File: config.mk
export PLATFORM = ihp-sg13g2
export DESIGN_NAME = shift_feed_writer_flat
export DESIGN_NICKNAME = d
export VERILOG_FILES = /design/src/rtl/shift_feed_writer_if.sv /design/src/rtl/shift_feed_writer.sv /design/src/flat_wrapper.sv
export SDC_FILE = /design/constraint.sdc
export NUM_CORES = 1
export LEC_CHECK = 0
export ABC_AREA = 1
export BUFFER_PORTS_ARGS = -buffer_cell sg13g2_buf_4
export CAP_MARGIN = 0
export CELL_PAD_IN_SITES_DETAIL_PLACEMENT = 0
export CELL_PAD_IN_SITES_GLOBAL_PLACEMENT = 1
export CORE_ASPECT_RATIO = 0.6
export CORE_UTILIZATION = 40
export DETAILED_ROUTE_END_ITERATION = 6
export PLACE_DENSITY = 0.9
export SETUP_SLACK_MARGIN = 0.5
export SLEW_MARGIN = 10
export SYNTH_ARGS = -nofsm -noshare
export SYNTH_HDL_FRONTEND = slang
export SYNTH_SLANG_ARGS = --single-unit
File: constraint.sdc
create_clock -name clk -period 1.5 [get_ports clk]
set_input_delay 0.225 -clock clk [delete_from_list [all_inputs] [get_ports clk]]
set_output_delay 0.225 -clock clk [all_outputs]
set_load 0.01 [all_outputs]
File: src/rtl/shift_feed_writer_if.sv
// Bus bundle for shift_feed_writer: the 1-cycle-latency memory read port
// and the write_en/data_in pair that feeds the 3-deep shift chain.
interface shift_feed_writer_if #(
  parameter int ADDR_W = 16,
  parameter int DATA_W = 32
);
  logic              mem_rd_en;
  logic [ADDR_W-1:0] mem_addr;
  logic [DATA_W-1:0] mem_rd_data;
  logic              shift_write_en;
  logic [DATA_W-1:0] shift_data;
  logic              line_end;

  // Writer side: drives reads and the chain, consumes read data.
  modport master (
    output mem_rd_en, mem_addr, shift_write_en, shift_data, line_end,
    input  mem_rd_data
  );

  // Memory/chain side.
  modport slave (
    input  mem_rd_en, mem_addr, shift_write_en, shift_data, line_end,
    output mem_rd_data
  );
endinterface

File: src/rtl/shift_feed_writer.sv
// shift_feed_writer: streams one frame of pixel words from a 1-cycle-latency
// read port into the shift chain, one word per accepted cycle, honouring a
// downstream stall through a 1-entry skid.
// Optional feature macro: FEED_PAD_EN -- when defined, two zero words are
// emitted after every line to flush the 3-deep chain; line_end then marks
// the second pad word.
module shift_feed_writer #(
  parameter int ADDR_W         = 16,
  parameter int DATA_W         = 32,
  parameter int WORDS_PER_LINE = 160,
  parameter int LINES          = 120
) (
  input  logic              clk,
  input  logic              rst,
  input  logic              start,
  input  logic [ADDR_W-1:0] base_addr,
  input  logic              stall,
  output logic              busy,
  output logic              done,
  shift_feed_writer_if.master bus
);

`ifdef FEED_PAD_EN
  localparam bit PAD_EN = 1'b1;
`else
  localparam bit PAD_EN = 1'b0;
`endif

  localparam int TOTAL = WORDS_PER_LINE * LINES;
  localparam int WI_W  = (WORDS_PER_LINE > 1) ? $clog2(WORDS_PER_LINE) : 1;
  localparam int LI_W  = (LINES > 1) ? $clog2(LINES) : 1;
  localparam int LIN_W = $clog2(TOTAL + 1);

  typedef enum logic [1:0] {IDLE, STREAM, DRAIN, DONE} state_t;

  state_t            state;
  logic [ADDR_W-1:0] base_q;
  logic [LIN_W-1:0]  lin_idx;    // reads issued so far in this frame
  logic [WI_W-1:0]   rd_word;    // word position of the next read in its line
  logic              line_hold;  // reads paused while a line's pads go out
  logic              pending;    // read data arrives this cycle
  logic              skid_vld;
  logic [DATA_W-1:0] skid_data;
  logic [WI_W-1:0]   word_idx;   // emit-side word position
  logic [LI_W-1:0]   line_idx;   // emit-side line count
  logic [1:0]        pad_left;
  logic              wr_en_q;
  logic [DATA_W-1:0] data_q;
  logic              line_end_q;
  logic              busy_q;
  logic              done_q;

  logic issue, take_ret, take_skid, take_pad;
  logic last_word, last_rd, rd_last_of_line;

  // Issue only when the return can be absorbed: no stall and an empty skid,
  // so a skid fill can never collide with another return.
  always_comb begin
    issue           = (state == STREAM) && !stall && !skid_vld && !line_hold;
    take_ret        = pending && !stall;
    take_skid       = skid_vld && !stall;
    take_pad        = PAD_EN && !pending && !skid_vld && (pad_left != 2'd0) && !stall;
    last_word       = (word_idx == WI_W'(WORDS_PER_LINE - 1));
    last_rd         = (lin_idx == LIN_W'(TOTAL - 1));
    rd_last_of_line = (rd_word == WI_W'(WORDS_PER_LINE - 1));
  end

  assign bus.mem_rd_en      = issue;
  assign bus.mem_addr       = base_q + ADDR_W'(lin_idx);
  assign bus.shift_write_en = wr_en_q;
  assign bus.shift_data     = data_q;
  assign bus.line_end       = line_end_q;
  assign busy               = busy_q;
  assign done               = done_q;

  // Frame FSM, read issue, skid and registered emit path.
  always_ff @(posedge clk) begin
    if (rst) begin
      state      <= IDLE;
      base_q     <= '0;
      lin_idx    <= '0;
      rd_word    <= '0;
      line_hold  <= 1'b0;
      pending    <= 1'b0;
      skid_vld   <= 1'b0;
      skid_data  <= '0;
      word_idx   <= '0;
      line_idx   <= '0;
      pad_left   <= 2'd0;
      wr_en_q    <= 1'b0;
      data_q     <= '0;
      line_end_q <= 1'b0;
      busy_q     <= 1'b0;
      done_q     <= 1'b0;
    end else begin
      wr_en_q    <= 1'b0;
      line_end_q <= 1'b0;
      done_q     <= 1'b0;
      pending    <= issue;

      if (issue) begin
        lin_idx <= lin_idx + 1'b1;
        rd_word <= rd_last_of_line ? '0 : rd_word + 1'b1;
        if (PAD_EN && rd_last_of_line) line_hold <= 1'b1;
      end

      // A stalled return parks in the skid; it leaves as soon as stall drops.
      if (pending && stall) begin
        skid_vld  <= 1'b1;
        skid_data <= bus.mem_rd_data;
      end else if (take_skid) begin
        skid_vld <= 1'b0;
      end

      if (take_ret || take_skid) begin
        wr_en_q    <= 1'b1;
        data_q     <= take_ret ? bus.mem_rd_data : skid_data;
        line_end_q <= !PAD_EN && last_word;
        if (last_word) begin
          word_idx <= '0;
          line_idx <= line_idx + 1'b1;
          if (PAD_EN) pad_left <= 2'd2;
        end else begin
          word_idx <= word_idx + 1'b1;
        end
      end else if (take_pad) begin
        wr_en_q  <= 1'b1;
        data_q   <= '0;
        pad_left <= pad_left - 2'd1;
        if (pad_left == 2'd1) begin
          line_end_q <= 1'b1;
          line_hold  <= 1'b0;
        end
      end

      case (state)
        IDLE: if (start) begin
          state    <= STREAM;
          base_q   <= base_addr;
          lin_idx  <= '0;
          rd_word  <= '0;
          word_idx <= '0;
          line_idx <= '0;
          busy_q   <= 1'b1;
        end
        STREAM: if (issue && last_rd) state <= DRAIN;
        DRAIN: if (!pending && !skid_vld && (pad_left == 2'd0)) begin
          state  <= DONE;
          busy_q <= 1'b0;
          done_q <= 1'b1;
        end
        default: state <= IDLE;
      endcase
    end
  end

endmodule

File: src/flat_wrapper.sv
// flat-port wrapper written by rule: the top's interface ports become plain ports
module shift_feed_writer_flat 
#(
  parameter int ADDR_W         = 16,
  parameter int DATA_W         = 32,
  parameter int WORDS_PER_LINE = 160,
  parameter int LINES          = 120
)
  (clk, rst, start, base_addr, stall, busy, done, bus_mem_rd_en, bus_mem_addr, bus_shift_write_en, bus_shift_data, bus_line_end, bus_mem_rd_data);
  shift_feed_writer_if #(.ADDR_W(ADDR_W), .DATA_W(DATA_W)) bus_i ();
  input  logic clk;
  input  logic rst;
  input  logic start;
  input  logic [ADDR_W-1:0] base_addr;
  input  logic stall;
  output logic busy;
  output logic done;
  output wire logic [$bits(bus_i.mem_rd_en)-1:0] bus_mem_rd_en;
  output wire logic [$bits(bus_i.mem_addr)-1:0] bus_mem_addr;
  output wire logic [$bits(bus_i.shift_write_en)-1:0] bus_shift_write_en;
  output wire logic [$bits(bus_i.shift_data)-1:0] bus_shift_data;
  output wire logic [$bits(bus_i.line_end)-1:0] bus_line_end;
  input wire logic [$bits(bus_i.mem_rd_data)-1:0] bus_mem_rd_data;
  assign bus_mem_rd_en = bus_i.mem_rd_en;
  assign bus_mem_addr = bus_i.mem_addr;
  assign bus_shift_write_en = bus_i.shift_write_en;
  assign bus_shift_data = bus_i.shift_data;
  assign bus_line_end = bus_i.line_end;
  assign bus_i.mem_rd_data = bus_mem_rd_data;
  shift_feed_writer #(.ADDR_W(ADDR_W), .DATA_W(DATA_W), .WORDS_PER_LINE(WORDS_PER_LINE), .LINES(LINES)) u_core (.clk(clk), .rst(rst), .start(start), .base_addr(base_addr), .stall(stall), .busy(busy), .done(done), .bus(bus_i));
endmodule
# After elaboration in Yosys (flattened, before gate mapping)
# Cells that the tools add are included.
[totals]
wordCells = 63
out_inout_bits = 53
register_bits = 111
[classes]
reduce_logical = 19
bitwise = 2
addsub = 3
n_eq_ne = 7
mux = 20
[op_table]
columns = ["op", "count"]
rows = [
  ["$mux W32", 2],
  ["$mux W15", 3],
  ["$mux W8", 4],
  ["$add A16 B15 Y16", 1],
  ["$add A15 B1 Y15 const B", 1],
  ["$eq A15 B15 Y1 const B", 1],
  ["$add A8 B1 Y8 const B", 1],
  ["$eq A8 B8 Y1 const B", 1],
  ["$logic_and A1 B1 Y1", 7],
  ["$mux W1", 6],
  ["$mux W2", 3],
  ["$pmux W2 S3", 1],
  ["$reduce_and A3 Y1", 2],
  ["$ne A2 B2 Y1 const B", 2],
  ["$reduce_bool A2 Y1", 2],
  ["$reduce_or A2 Y1", 2],
  ["$logic_not A1 Y1", 3],
  ["$eq A2 B1 Y1 const B", 1],
  ["$eq A2 B2 Y1 const B", 1],
  ["$logic_not A2 Y1", 1],
  ["$ne A2 B1 Y1 const B", 1],
  ["$not A1 Y1", 2],
  ["$pmux W1 S2", 1],
  ["$reduce_and A2 Y1", 1],
  ["$logic_or A1 B1 Y1", 1],
]

# Depth between registers and ports, before layout
# Gate-level depths: netlist of the first run.
[depth]
depth_word = 6
mapped_depth = 23
ltp_nobuf = 23

# Worst setup path after synthesis of the first run
# OpenSTA, ideal clock, no wires.
[synth_timing]
path_kind = "register -> register"
startpoint = "register u_core.state[0]"
endpoint = "register u_core.lin_idx[14]"
arrival_time_ps = 1560
path_stages_with_launch = 24
synth_period_minus_slack_ps = 1685
required_time_ps = 1375
slack_ps = -185
path_buffers = 0
setup_ps = 125
cell_sequence = "dfrbpq_1 -> inv_4 -> nor2_2 -> inv_2 -> nor3_2 -> nand2_2 -> inv_2 -> nand2_2 -> inv_4 -> nand2_2 -> inv_4 -> nand2_2 -> nor2b_2 -> nand2_2 -> nor2_2 -> nand2_2 -> nor2_2 -> nand2_2 -> nor2_2 -> nand2_2 -> nor2b_2 -> nand2_2 -> o21ai_1 -> a21oi_1"
[synth_between]
elab_chain_cells = 6
[synth_lines]
columns = ["item", "line", "text"]
rows = [
  ["start: declaration", "shift_feed_writer.sv:36", "state_t state;"],
  ["start signal: assignment", "shift_feed_writer.sv:79", "state <= IDLE;"],
  ["start signal: assignment", "shift_feed_writer.sv:138", "state <= STREAM;"],
  ["start signal: assignment", "shift_feed_writer.sv:146", "STREAM: if (issue && last_rd) state <= DRAIN;"],
  ["$eq A2 B1 Y1 (*)", "shift_feed_writer.sv:59", "issue = (state == STREAM) && !stall && !skid_vld && !line_hold;"],
  ["$logic_and A1 B1 Y1 (*) (2 in a row)", "shift_feed_writer.sv:59", ""],
  ["net bus_mem_rd_en", "flat_wrapper.sv:18", "output wire logic [$bits(bus_i.mem_rd_en)-1:0] bus_mem_rd_en;"],
  ["$mux W15 (*)", "shift_feed_writer.sv:101", "if (issue) begin"],
  ["$mux W15", "shift_feed_writer.sv:137", "IDLE: if (start) begin"],
  ["$mux W15 (*)", "shift_feed_writer.sv:136", "case (state)"],
  ["end signal: assignment", "shift_feed_writer.sv:102", "lin_idx <= lin_idx + 1'b1;"],
  ["end: declaration", "shift_feed_writer.sv:38", "logic [LIN_W-1:0] lin_idx;"],
]
# Mark *: on every way through the listed nets, which the timed path passes. The rest lies on a longest branch.
# A chain may end at the register's enable or synchronous reset.

# Final worst setup path of the first run
[layout_timing]
startpoint = "register u_core.base_q[1]"
endpoint = "output port bus_mem_addr[8]"
[layout_between]
elab_chain_cells = 1
[layout_lines]
columns = ["item", "line", "text"]
rows = [
  ["start: declaration", "shift_feed_writer.sv:37", "logic [ADDR_W-1:0] base_q;"],
  ["start signal: assignment", "shift_feed_writer.sv:139", "base_q <= base_addr;"],
  ["$add A16 B15 Y16", "shift_feed_writer.sv:69", "assign bus.mem_addr = base_q + ADDR_W'(lin_idx);"],
  ["end: declaration", "flat_wrapper.sv:19", "output wire logic [$bits(bus_i.mem_addr)-1:0] bus_mem_addr;"],
]
# Every way passes these cells.

==> results of run 1 <==
==> power by group <==
part,switching [mW],internal [mW]
sequential,0.0561,4.21
combinational,0.512,0.637
clock,0.882,1.70
==> cells in the final DEF, fill, tap and decap left out, types with 7 or more instances in the layout <==
cell,count
inv_1,70
nor2_2,19
nand2_1,68
a21oi_1,82
tiehi,111
xor2_1,10
o21ai_1,93
a21oi_2,7
buf_8,21
nand2_2,41
nor3_2,21
inv_2,9
xnor2_1,8
buf_1,146
nor2_1,46
buf_2,42
inv_4,9
buf_16,34
nand2b_1,28
buf_4,104
dfrbpq_1,105
==> final timing paths <==
| check | endpoint | slack [ns] | depth (start not counted) |
|---|---|---|---|
| max reg2reg | u_core.lin_idx[6]$_SDFF_PP0_ | -0.28 | 25 |
| min reg2reg | u_core.skid_data[4]$_SDFFE_PP0P_ | 0.29 | 2 |
| max | bus_mem_addr[8] | -0.67 | 20 |
| min | u_core.base_q[4]$_SDFFE_PP0P_ | 0.10 | 3 |
==> kinds of logic after synthesis <==
| family | synth area share, % |
|---|---|
| xor+xnor | 2.59 |
| compound gates | 16.5 |
| simple gates | 19.6 |
| other cells | 0.0719 |
| buf+inv | 7.39 |
| flops | 53.9 |
==> metal layers <==
metal | part of all wire, % | vias up | track usage, % | wire length (um)
Metal4 | 2.5 | 2 | 0 | 584
Metal2 | 52 | 2432 | 18.9 | 12100
Metal1 | - | 2992 | - | -
Metal5 | 0.12 | - | 0 | 29
Metal3 | 46 | 89 | 13.9 | 10600
==> timing repair <==
item / 4_1_cts / 5_1_grt
resized for setup: 125 / 85
pin swaps: 25 / 27
setup buffers: 83 / 24
endpoints found under the setup margin: 121 / 103
==> tightest hold or removal path, delay by kind of cell <==
kind / cells / cell delay (ns)
AOI/OAI and AO/OA: 1 / 0.05
buffers and inverters: 2 / 0.09
==> final cells by class <==
cell class | count | area (um2)
inverter | 89 | 608
tie | 111 | 806
clock inverter | 1 | 5.44
timing repair buffer | 317 | 4140
fill | 1245 | 8630
clock buffer | 30 | 844
sequential | 111 | 5450
multi-input combinational | 446 | 4250
==> registers in the layout (all words and copies together), names as in the netlist, 2 cells and up <==
| signal | count |
|---|---|
| u_core.word_idx | 8 |
| u_core.base_q | 16 |
| u_core.skid_data | 32 |
| u_core.bus.shift_data | 32 |
| u_core.state | 2 |
| u_core.lin_idx | 15 |
==> metrics.cfg, run 1 <==
[sta]
period_share_pct=145
drv_slew=0
finalClockSkew_ns=0.00533
hold_ws_ns=0.100
setup_tns_ns=-7.27
min_period_ns=2.17
worst_pin_slew_ns=0.222
rsz0062_at_grt=true
finalHoldViolCount=0
setup_viol=22
drv_fanout=1
max_freq_mhz=461
relSlewSlack_pct=91.1
setup_slack_ns=-0.669

[placed_design]
place_inst=967
pre_cts_ws_ns=-0.308
hpwl_mm=16.1
port_buffers=104
placed_area_um2=13100
gp_congestion=0.493

[routing]
via_per_inst=4.99
drc=0
drt_first_pass_iters=4
drt_iter0_drc=255
wire_per_inst_um=21.1
routed_wl_mm=23.4
antenna_left=0
vias=5515

[cts]
cts_tree=done
clk_latency_ns=0.30
hold_buffers=0
htreeDepth=4
cts.sinks=111
numCtsBuffers=17
cts_buffer_depth=2
clk_pin_slew_worst_paths_ns=0.03
cts_root_buffer=buf_8

[finish]
diodes=0
fin_util_pct=65.1
stdcell_area_um2=16100
drive_gt1_share_pct=28.8
fin_nets=1145
stdcell_count=1105
syn_to_final_growth_pct=59.7

[yosys]
ys_top_cells_by_count=dfrbpq_1 (111), nand2_1 (100), o21ai_1 (93), a21oi_1 (89), inv_1 (84)
yosys-top-cells-area=dfrbpq_1 (54%), o21ai_1 (8.4%), a21oi_1 (8.0%)
synth_top_area_share_pct=53.9
synth_cell_types=25
synth_seq_cells=111
avgSynthCellArea_um2=14.8
ys.flop_type=dfrbpq_1
synthMostInstantiatedCell=dfrbpq_1
ys_warn_count=1
netlist_area_um2=10100
ys_seq_area_share_pct=53.9
syn_inst=680
yosys.area.top_type=dfrbpq_1

[power_and_ir_drop]
ir_drop_v=0.00671
power_density_nw_per_um2=496
power_mw=7.99
p_leak_nw=674

[setup_path]
path_buf_inv=8
reg2reg_from=u_core.state[0]$_SDFFE_PP0P_
crit_family=simple AND/OR/NAND/NOR gates
cp-startpoint=u_core.base_q[1]$_SDFFE_PP0P_
crit_required_ns=1.27
critical_path_class=reg2out
critPathArrivalTime_ns=1.94
cpMaxStageDelayCell=dfrbpq_2
crit_path_cell_trace=nor2_2 -> o21ai_1 -> nand2_1 -> nand2_2 -> nand2_2 -> nand3_1 -> nand3_1 -> nand2_2 -> nand2_2 -> nand2b_1 -> nand3_1 -> buf_1 -> buf_1 -> buf_2 -> buf_1 -> buf_1 -> buf_1 -> buf_1 -> nor2b_1 -> buf_4
cpMostUsedCell=buf_1
critical_path.max_stage_delay_ns=0.20
endpoint_kind=output pin
crit_path_start_kind=flip-flop
crit_fanout=3

[status]
failed_checks=max-fanout violations, negative setup slack
status=complete, but fails checks

[run]
max-cap-violations=0

[die]
dieArea_um2=37900
placementRows=32
io-pin-count=105
core_area_um2=24700
initial_core_util_pct=40.8
well_tap_count=0
die_w_um=240
dieHeight_um=158

[grt]
grt_start_max_net_pins=17
grt-ovfl-total=0
antenna_found_initial=0
grt_pass1_vias=5793
grt_usage_pct=8.06
grt_pass1_wl_mm=35.6

[hold_path]
worstHoldPathType=in2reg
worstHoldStart=base_addr[4]

Power figures use the tool's default switching activity.
==> run 2, diff against run 1 <==
PLACE_DENSITY = default   (was 0.9)
PLACE_DENSITY_LB_ADDON = 0.1   (was default)
RECOVER_POWER = 100   (was default)
==> metrics.cfg, run 2 (synthesis gave the netlist of run 1 again) <==
[placed_design]
pre_cts_ws_ns=-0.329
placed_area_um2=13100
hpwl_mm=16.4
gp_congestion=0.475
port_buffers=104
place_inst=969

[sta]
rsz0062_at_grt=true
finalClockSkew_ns=0.00635
setup_tns_ns=-6.55
max_freq_mhz=448
setup_slack_ns=-0.731
min_period_ns=2.23
worst_pin_slew_ns=0.206
drv_slew=0
drv_fanout=1
finalHoldViolCount=0
hold_ws_ns=0.0769
relSlewSlack_pct=91.8
setup_viol=21
period_share_pct=149

[setup_path]
crit_required_ns=1.27
endpoint_kind=output pin
critPathArrivalTime_ns=2.01
crit_path_start_kind=flip-flop
critical_path_class=reg2out
crit_fanout=2

[die]
dieHeight_um=158
well_tap_count=0
initial_core_util_pct=40.8
core_area_um2=24700
die_w_um=240
dieArea_um2=37900
io-pin-count=105
placementRows=32

[grt]
grt-ovfl-total=0
grt_start_max_net_pins=17
grt_pass1_wl_mm=35.7
use_metal4_pct=0
grt_usage_pct=8.05
grt_pass1_vias=5711
use_metal2_pct=19.9
metal3_usage_pct=13.2
antenna_found_initial=0
grt-busiest-layer=Metal2

[routing]
wl_metal3_mm=10.1
wire_per_inst_um=21.0
routed_wl_mm=23.0
via_per_inst=4.96
wl_metal4_um=374
wl_metal2_mm=12.5
vias=5412
drt_iter0_drc=224
drc=0
antenna_left=0
drt_first_pass_iters=4

[cts]
numCtsBuffers=17
clk_latency_ns=0.30
hold_buffers=0
htreeDepth=4
cts_root_buffer=buf_8
clk_pin_slew_worst_paths_ns=0.03
cts_tree=done
cts.sinks=111
cts_buffer_depth=2

[finish]
syn_to_final_growth_pct=58.1
drive_gt1_share_pct=29.5
stdcell_count=1091
nFillCells=1240
diodes=0
multi_input_area_um2=4330
stdcell_area_um2=15900
final_common_cell=buf_1
fin_nets=1131
mostFrequentLayoutCells=buf_1 (143), tiehi (111), buf_4 (105)
ff_latch_area_um2=5450

[power_and_ir_drop]
power_density_nw_per_um2=499
ir_drop_v=0.00566
p_leak_nw=681

[hold_path]
worstHoldPathType=in2reg

[status]
status=complete, but fails checks
failed_checks=max-fanout violations, negative setup slack

[run]
max-cap-violations=0

-- run 2: critical path: stages (launching register included) --
cell,delay [ns]
dfrbpq_2,0.19
nand2_2,0.05
o21ai_1,0.15
buf_1,0.11
buf_2,0.08
buf_2,0.07
buf_2,0.07
buf_1,0.06
buf_1,0.06
buf_1,0.07
buf_1,0.07
buf_1,0.07
buf_1,0.07
buf_1,0.07
buf_1,0.06
buf_1,0.06
buf_1,0.06
buf_1,0.06
buf_1,0.07
xor2_1,0.10
buf_4,0.11
-- run 2: cell type report --
class,count,area share (%)
Clock inverter,1,0.0341
Timing Repair Buffer,303,24.7
Clock buffer,30,5.29
Sequential cell,111,34.2
Tie cell,111,5.05
Multi-Input combinational cell,446,27.2
Inverter,89,3.56
-- run 2: timing repair --
item | 4_1_cts | 5_1_grt
resized for setup | 110 | 98
setup endpoints to repair | 120 | 109
setup buffers | 65 | 26
gates cloned | 0 | 0
pin swaps | 28 | 32
-- run 2: through the flow --
| step | utilization (%) | total power [mW] |
|---|---|---|
| finish | 64.5 | 7.96 |
| global route | 64.5 | 8.24 |
| CTS | 60.9 | 7.89 |
| detailed placement | 52.9 | 5.04 |
| global placement | 52.9 | 5.02 |
| floorplan | - | 4.69 |
-- run 2: worst paths after layout --
| kind | start | to | slack (ns) | cells after the start |
|---|---|---|---|---|
| hold reg to reg | u_core.skid_data[0]$_SDFFE_PP0P_ | u_core.skid_data[0]$_SDFFE_PP0P_ | 0.30 | 2 |
| hold / removal | rst | u_core.bus.shift_write_en$_SDFF_PP0_ | 0.08 | 2 |
| setup reg to reg | u_core.state[0]$_SDFFE_PP0P_ | u_core.lin_idx[4]$_SDFF_PP0_ | -0.20 | 24 |
| setup / recovery | u_core.base_q[0]$_SDFFE_PP0P_ | bus_mem_addr[2] | -0.73 | 20 |
-- run 2: power breakdown --
part           internal [mW]  switching (mW)
clock network           1.70           0.887
registers               4.21          0.0592
logic                  0.612           0.499
-- run 2: per-layer routing --
metal   vias to the layer above  part of all wire, %
Metal4                        2                  1.6
Metal3                       64                   44
Metal1                     2968                    -
Metal2                     2378                   55
Metal5                        -                0.013
